**config.mk**
```make
export PLATFORM = ihp-sg13g2
export DESIGN_NAME = gpio_input_conditioner
export DESIGN_NICKNAME = d
export VERILOG_FILES = /design/src/rtl/gpio_input_conditioner.sv
export SDC_FILE = /design/constraint.sdc
export NUM_CORES = 1
export LEC_CHECK = 0
export CORE_ASPECT_RATIO = 0.7
export CORE_MARGIN = 30
export CORE_UTILIZATION = 40
export CTS_BUF_LIST = sg13g2_buf_8
export CTS_CLUSTER_DIAMETER = 30
export DETAILED_ROUTE_END_ITERATION = 12
export DONT_BUFFER_PORTS = 1
export PLACE_DENSITY = 0.69
export SLEW_MARGIN = 20
export SYNTH_ARGS = -nofsm -noshare
export SYNTH_HDL_FRONTEND = slang
export SYNTH_SLANG_ARGS = --single-unit
```
**constraint.sdc**
```tcl
create_clock -name clock -period 1.8 [get_ports clock]
set_input_delay 0.09 -clock clock [delete_from_list [all_inputs] [get_ports clock]]
set_output_delay 0.09 -clock clock [all_outputs]
set_load 0.02 [all_outputs]
```
**src/rtl/gpio_input_conditioner.sv**
```systemverilog
// gpio_input_conditioner
//
// Conditions asynchronous board-level inputs ahead of the gpio block's gpio_i port.
// Each bit is synchronised into the clock domain through a SYNC_STAGES-deep flop chain,
// then debounced. A change is accepted only after it has been stable for a
// run-time programmable number of consecutive cycles.
// The block also produces per-bit edge pulses, sticky pending flags and an aggregate IRQ.
//
// Ports
//   clock      in   1              single clock for the whole block
//   reset      in   1              synchronous, active-high reset
//   raw_i      in   WIDTH          asynchronous pad inputs
//   threshold  in   COUNTER_WIDTH  stable cycles needed to accept a change (0 acts as 1)
//   rise_en    in   WIDTH          per-bit enable: rising edge sets pending
//   fall_en    in   WIDTH          per-bit enable: falling edge sets pending
//   clear_i    in   WIDTH          per-bit pending clear strobe
//   clean_o    out  WIDTH          debounced level, drives gpio.gpio_i
//   rise_o     out  WIDTH          1-cycle pulse on clean_o 0->1
//   fall_o     out  WIDTH          1-cycle pulse on clean_o 1->0
//   pending_o  out  WIDTH          sticky enabled-edge flags
//   irq_o      out  1              OR of pending_o

module gpio_input_conditioner #(
    parameter int unsigned WIDTH         = 8,
    parameter int unsigned COUNTER_WIDTH = 16,
    parameter int unsigned SYNC_STAGES   = 2,
    parameter logic [WIDTH-1:0] RESET_VALUE = '0
) (
    input  logic                     clock,
    input  logic                     reset,
    input  logic [WIDTH-1:0]         raw_i,
    input  logic [COUNTER_WIDTH-1:0] threshold,
    input  logic [WIDTH-1:0]         rise_en,
    input  logic [WIDTH-1:0]         fall_en,
    input  logic [WIDTH-1:0]         clear_i,
    output logic [WIDTH-1:0]         clean_o,
    output logic [WIDTH-1:0]         rise_o,
    output logic [WIDTH-1:0]         fall_o,
    output logic [WIDTH-1:0]         pending_o,
    output logic                     irq_o
);

    // Synchroniser chain: index 0 samples the pad, index SYNC_STAGES-1 is the synchronised value.
    logic [SYNC_STAGES-1:0][WIDTH-1:0] sync_q;
    logic [WIDTH-1:0]                  sync;

    logic [WIDTH-1:0][COUNTER_WIDTH-1:0] cnt_q, cnt_d;
    logic [WIDTH-1:0]                    clean_q, clean_d;
    logic [WIDTH-1:0]                    rise_q, rise_d;
    logic [WIDTH-1:0]                    fall_q, fall_d;
    logic [WIDTH-1:0]                    pending_q, pending_d;

    // One extra bit so that cnt + 1 cannot overflow in the compare.
    logic [COUNTER_WIDTH:0] thr_eff;

    assign sync    = sync_q[SYNC_STAGES-1];
    assign thr_eff = (threshold == '0) ? {{COUNTER_WIDTH{1'b0}}, 1'b1} : {1'b0, threshold};

    always_ff @(posedge clock) begin
        if (reset) begin
            sync_q <= {SYNC_STAGES{RESET_VALUE}};
        end else begin
            sync_q <= {sync_q[SYNC_STAGES-2:0], raw_i};
        end
    end

    // Debounce: count consecutive mismatch cycles and accept once the count reaches
    // the threshold. Any matching cycle discards a partial count, so glitches are rejected.
    always_comb begin
        logic [COUNTER_WIDTH:0] cnt_inc;
        cnt_inc = '0;
        clean_d = clean_q;
        cnt_d   = cnt_q;
        for (int unsigned i = 0; i < WIDTH; i++) begin
            cnt_inc = {1'b0, cnt_q[i]} + {{COUNTER_WIDTH{1'b0}}, 1'b1};
            if (sync[i] == clean_q[i]) begin
                cnt_d[i] = '0;
            end else if (cnt_inc >= thr_eff) begin
                clean_d[i] = sync[i];
                cnt_d[i]   = '0;
            end else begin
                cnt_d[i] = cnt_inc[COUNTER_WIDTH-1:0];
            end
        end
    end

    // Edge pulses are registered together with the new level.
    always_comb begin
        rise_d = clean_d & ~clean_q;
        fall_d = ~clean_d & clean_q;
    end

    // Pending uses the registered pulses, so it trails clean_o by one edge; set beats clear.
    always_comb begin
        pending_d = (pending_q & ~clear_i) | (rise_q & rise_en) | (fall_q & fall_en);
    end

    always_ff @(posedge clock) begin
        if (reset) begin
            cnt_q     <= '0;
            clean_q   <= RESET_VALUE;
            rise_q    <= '0;
            fall_q    <= '0;
            pending_q <= '0;
        end else begin
            cnt_q     <= cnt_d;
            clean_q   <= clean_d;
            rise_q    <= rise_d;
            fall_q    <= fall_d;
            pending_q <= pending_d;
        end
    end

    assign clean_o   = clean_q;
    assign rise_o    = rise_q;
    assign fall_o    = fall_q;
    assign pending_o = pending_q;
    assign irq_o     = |pending_q;

endmodule

```
# After elaboration in Yosys (flattened, before gate mapping)

Index checks and enable logic that the tools add are counted.
W data, S select, Z words.

Register bits: 176
Output and inout port bits: 33

Add/subtract/negate cells: 8
$lt $le $gt $ge: 8
Equal/unequal tests: 8
Mux-type cells: 17
Bitwise logic cells: 10
Reduce and logical (&&, ||, !) cells: 10

Operators with widths:

| kind                    | number |
|---|---|
| $add A16 B1 Y17 const B | 8 |
| $ge A17 B16 Y1          | 8 |
| $and A8 B8 Y8           | 5 |
| $not A8 Y8              | 3 |
| $reduce_or A3 Y1        | 8 |
| $logic_not A16 Y1       | 1 |
| $mux W1                 | 16 |
| $mux W16                | 1 |
| $or A8 B8 Y8            | 2 |
| $eq A1 B1 Y1            | 8 |
| $reduce_or A8 Y1        | 1 |

# Longest topological paths before layout

Depth after elaboration: 7
Depth in mapped cells: 14
Gate-level depth less buffers: 8

# Worst setup path before layout

OpenSTA, ideal clock, no wires.

Path kind: register to register
From: register cnt_q[82] in the netlist's numbering
To: register cnt_q[87] in the netlist's numbering
Setup time: 0.131 ns
Data arrival time: 1.582 ns
Slack: 0.087 ns
Cell stages (with the launch flop): 15
Buffers on the path: 6
Clock period less this slack: 1.713 ns
Cells stage by stage: dfrbpq_1 > buf_4 > and4_1 > buf_8 > and4_1 > buf_8 > and3_1 > buf_2 > mux2_1 > o21ai_1 > o21ai_1 > and3_1 > buf_8 > buf_8 > nor3_1

Longest elaborated chain between the ends: 3

Ends and longest elaborated chain:

| what                       | RTL line | source |
|---|---|---|
| start, declared            | 47       | `logic [WIDTH-1:0][COUNTER_WIDTH-1:0] cnt_q, cnt_d;` |
| start signal, assigned     | 106      | `cnt_q <= cnt_d;` |
| $add A16 B1 Y17 (*)        | 75       | `cnt_inc = {1'b0, cnt_q[i]} + {{COUNTER_WIDTH{1'b0}}, 1'b1};` |
| $ge A17 B16 Y1             | 78       | `end else if (cnt_inc >= thr_eff) begin` |
| $reduce_or A3 Y1 (no line) | n/a      |  |

Every way passes the cells marked *; elsewhere a longest branch is shown, timed or not.
A chain may end at the register's enable or synchronous reset.

# Final worst setup path

From: register cnt_q[18] in the netlist's numbering
To: register clean_q[1], in the netlist clean_o[1]

Longest elaborated chain between the ends: 4

Ends and longest elaborated chain:

| what                 | RTL line | source |
|---|---|---|
| $add A16 B1 Y17      | 75       |  |
| $ge A17 B16 Y1       | 78       |  |
| $mux W1              | 78       |  |
| $mux W1              | 76       | `if (sync[i] == clean_q[i]) begin` |
| end signal, assigned | 107      | `clean_q <= clean_d;` |
| end, declared        | 48       | `logic [WIDTH-1:0] clean_q, clean_d;` |

No other way between the ends.

==> impl_results.md <==
- Status: finished with violations
- Violated checks: hold timing, fanout limit, setup timing
- Clock skew: 0.00722 ns
- Synth top area share: 33.9%
- WL Metal3: 26,400 µm
- Number of setup violations in the final report: 3
- Final TNS setup: -0.0193 ns
- Cell row count: 55
- Min-delay src: reset
- Area Overhead vs Synth: 14.9%
- Fin. max-slew vios: 0
- WL Metal2: 28,200 µm
- Starting density of the core: 40.6%
- FF/Latch Area: 8660 µm²
- Kind of critical path: reg -> reg
- DR iter-0 viols: 859
- Reg2reg path depth: 11
- Min Tclk post-route: 1.81 ns
- Crit path cell chain: buf_1, nand3_1, buf_1, nor3_2, a22oi_1, a221oi_1, and4_1, a221oi_1, a21oi_2, buf_8, mux2_1
- Fmax: 552 MHz
- Share of post-route cells with drive strength above 1: 12.4%
- Reg2reg end: clean_o[1]
- DR pass1 iterations: 5
- RR Startpoint: cnt_q[18]
- CP Max Fanout: 3
- Synth unique cells: 34
- Routed length per instance: 26.5 µm
- Worst path required time: 2.00 ns
- Antenna violations before repair: 0
- I/O pin total: 83
- Core Area: 62,600 µm²
- Slew margin rel.: 84.7%
- Reg clk slew, reported paths: 0.03 ns
- Largest net degree at the start of global routing: 55
- Mean Syn Cell Area: 13.8 µm²
- Post-route ant nets: 0
- Final Hold Viols: 3
- R2R setup slack: -0.01 ns
- Vias in the first global route: 12,900
- Die X-Extent: 361 µm
- Hold depth: 2
- Final worst slack: -0.0125 ns
- Register area share after synthesis: 33.9%
- Worst hold endpoint: rise_o[4]
- Remaining Overflow, GRT: 0
- Die height: 271 µm
- Actual slew at the worst max-slew pin: 0.383 ns
- Non-filler cells, final: 2,163
- Total routed wirelength: 57,200 µm
- Seq cells post-synth: 176
- Fillers: 3,724
- GRT Util Overall: 7.18%
- Crit-path slowest cell: dfrbpq_2
- WP data arrival: 2.01 ns
- RSZ-0062 raised after global routing: yes
- TritonCTS Buffers: 49
- First-pass GRT wire length: 84,600 µm
- Port bufs: 0
- Metal4 wire length: 2620 µm
- Max-fanout violation count: 2
- WHS: -0.00718 ns
- Cell Pwr Density: 307 nW/µm²
- TritonCTS clock tree: built
- Cells after Synth: 1,840
- CP max stage delay: 0.20 ns
- Clock Sinks: 176
- Top FF cell, synth: dfrbpq_1
- Area contributors post-synth: dfrbpq_1, xnor2_1, o21ai_1
- H-tree lvl count: 5
- CP endpoint kind: flip-flop
- Worst Path Buf+Inv: 3
- DP Wirelength: 40,700 µm
- Nets@finish: 2,199
- Routed vias/inst: 6.24
- RePlAce Congestion: 0.479
- Post-Syn Area: 25,400 µm²
- Max-cap violations: 0
- Tap Count: 0
- Final worst-path cycle share: 101%
- Multi-input gate area: 13,900 µm²
- Vias: 13,500
- Ant. Diodes: 0
- Clk Latency, worst-skew pair: 0.32 ns
- Syn. warnings: 1
- Worst VDD drop: 0.00540 V
- CP Launch Type: flip-flop
- CP delay by family, top: compound AO/OA/AOI/OAI gates
- Area leader, netlist: dfrbpq_1
- Placed cells: 1,970
- Clock Path Buffers: 3
- Root buffer cell: buf_8
- Die area: 97,800 µm²
- Static leakage: 2.24 µW
- DRC: 0
- Worst hold-check path type: in -> reg
[sequential cells by signal, indices dropped and copies added (netlist names)]
name       cells
sync           8
sync_q         8
cnt_q        128
rise_o         8
clean_o        8
pending_o      8
fall_o         8
[metrics by stage]
step / utilization [%] / setup WS, ns / power (µW) / instance area [µm²]
2_1_floorplan: - / 0.0872 / 5710 / 26700
3_3_place_gp: 41.0 / -0.00869 / 5700 / 25700
3_5_place_dp: 41.0 / -0.0513 / 5710 / 25700
4_1_cts: 44.4 / -0.00495 / 8960 / 27800
5_1_grt: 46.7 / -0.127 / 9230 / 29200
6_report: 46.7 / -0.0125 / 8980 / 29200
[cell type report]
cell class	instances	area share, %
Tie cell	176	4.37
Inverter	89	1.66
Sequential cell	176	29.6
Clock inverter	16	0.298
Timing Repair Buffer	356	12.3
Multi-Input combinational cell	1301	47.7
Clock buffer	49	3.96
[cell usage in the layout (no fill, tap or decap), drive strengths merged]
cell type    netlist  final
nor4              29     29
nor3             135    135
inv               89    105
and3              16     16
a221oi            47     47
nand3             65     65
nand2             90     90
nor2b             65     65
and4              31     31
nand4             48     48
and2              48     48
dfrbpq           176    176
mux2              26     26
xor2              26     26
or4                6      6
a22oi             50     50
buf              273    360
dlygate4sd3        0     45
nor2             125    125
tiehi              1    176
nand3b             8      8
xnor2             97     97
nand2b            74     74
or3               12     12
o21ai            130    130
a21oi            114    114
or2               23     23
a21o              36     36
[synthesized netlist by cell type, drive strengths merged, types with 16 or more instances]
master / instances
or2: 23
nand3: 65
buf: 273
nand2: 90
nor2: 125
a221oi: 47
nor4: 29
xor2: 26
nor3: 135
nand4: 48
and3: 16
inv: 89
nand2b: 74
a21oi: 114
a22oi: 50
mux2: 26
and4: 31
and2: 48
o21ai: 130
dfrbpq: 176
a21o: 36
xnor2: 97
nor2b: 65
[logic make-up after synthesis]
kind of cell              after synthesis  synth area share, %
other                                   1               0.0286
and+or+nand+nor                       775                 28.8
buffers and inverters                 362                 13.0
AOI/OAI and AO/OA                     377                 15.4
xor gates and xnor gates              123                 7.03
DFF                                   176                 33.9
muxes                                  26                 1.86
[worst reg2reg max path: cells and delay by family, from the launching register on]
family,cells,stage delay [ns]
AOI/OAI and AO/OA,4,0.60
buffers and inverters,3,0.31
DFF,1,0.20
muxes,1,0.15
and+or+nand+nor,3,0.43
[worst max-delay path by stage]
stage / startpoint / end / slack [ns] / cells after the start
5_1_grt: cnt_q[85] / clean_o[5] / -0.13 / 9
4_1_cts: cnt_q[17] / clean_o[1] / -0.005 / 10
3_3_place_gp: cnt_q[83] / cnt_q[95] / -0.009 / 9
3_5_place_dp: cnt_q[17] / cnt_q[23] / -0.05 / 11
2_1_floorplan: cnt_q[82] / cnt_q[87] / 0.09 / 14
6_report: cnt_q[18] / clean_o[1] / -0.01 / 11
[report_power, final]
group | switching [µW] | internal, µW | total, µW
clock | 1230 | 2020 | 3250
sequential | 6.93 | 5320 | 5330
combinational | 229 | 170 | 399
[what timing repair did]
| item | in CTS | in global routing |
|---|---|---|
| gates resized for setup | 4 | 169 |
| endpoints found under the hold margin | 41 | 10 |
| setup buffers | 9 | 74 |
| hold buffers | 44 | 1 |
| gates cloned | 0 | 0 |
| pin swaps | 2 | 135 |
| setup endpoints to repair | 43 | 150 |
[routing by layer]
layer	global-route usage, %	share of wire (%)
Metal2	16.5	49
Metal3	12.4	46
Metal4	0.139	4.6
Metal5	0	0.061
Power figures use the tool's default switching activity.
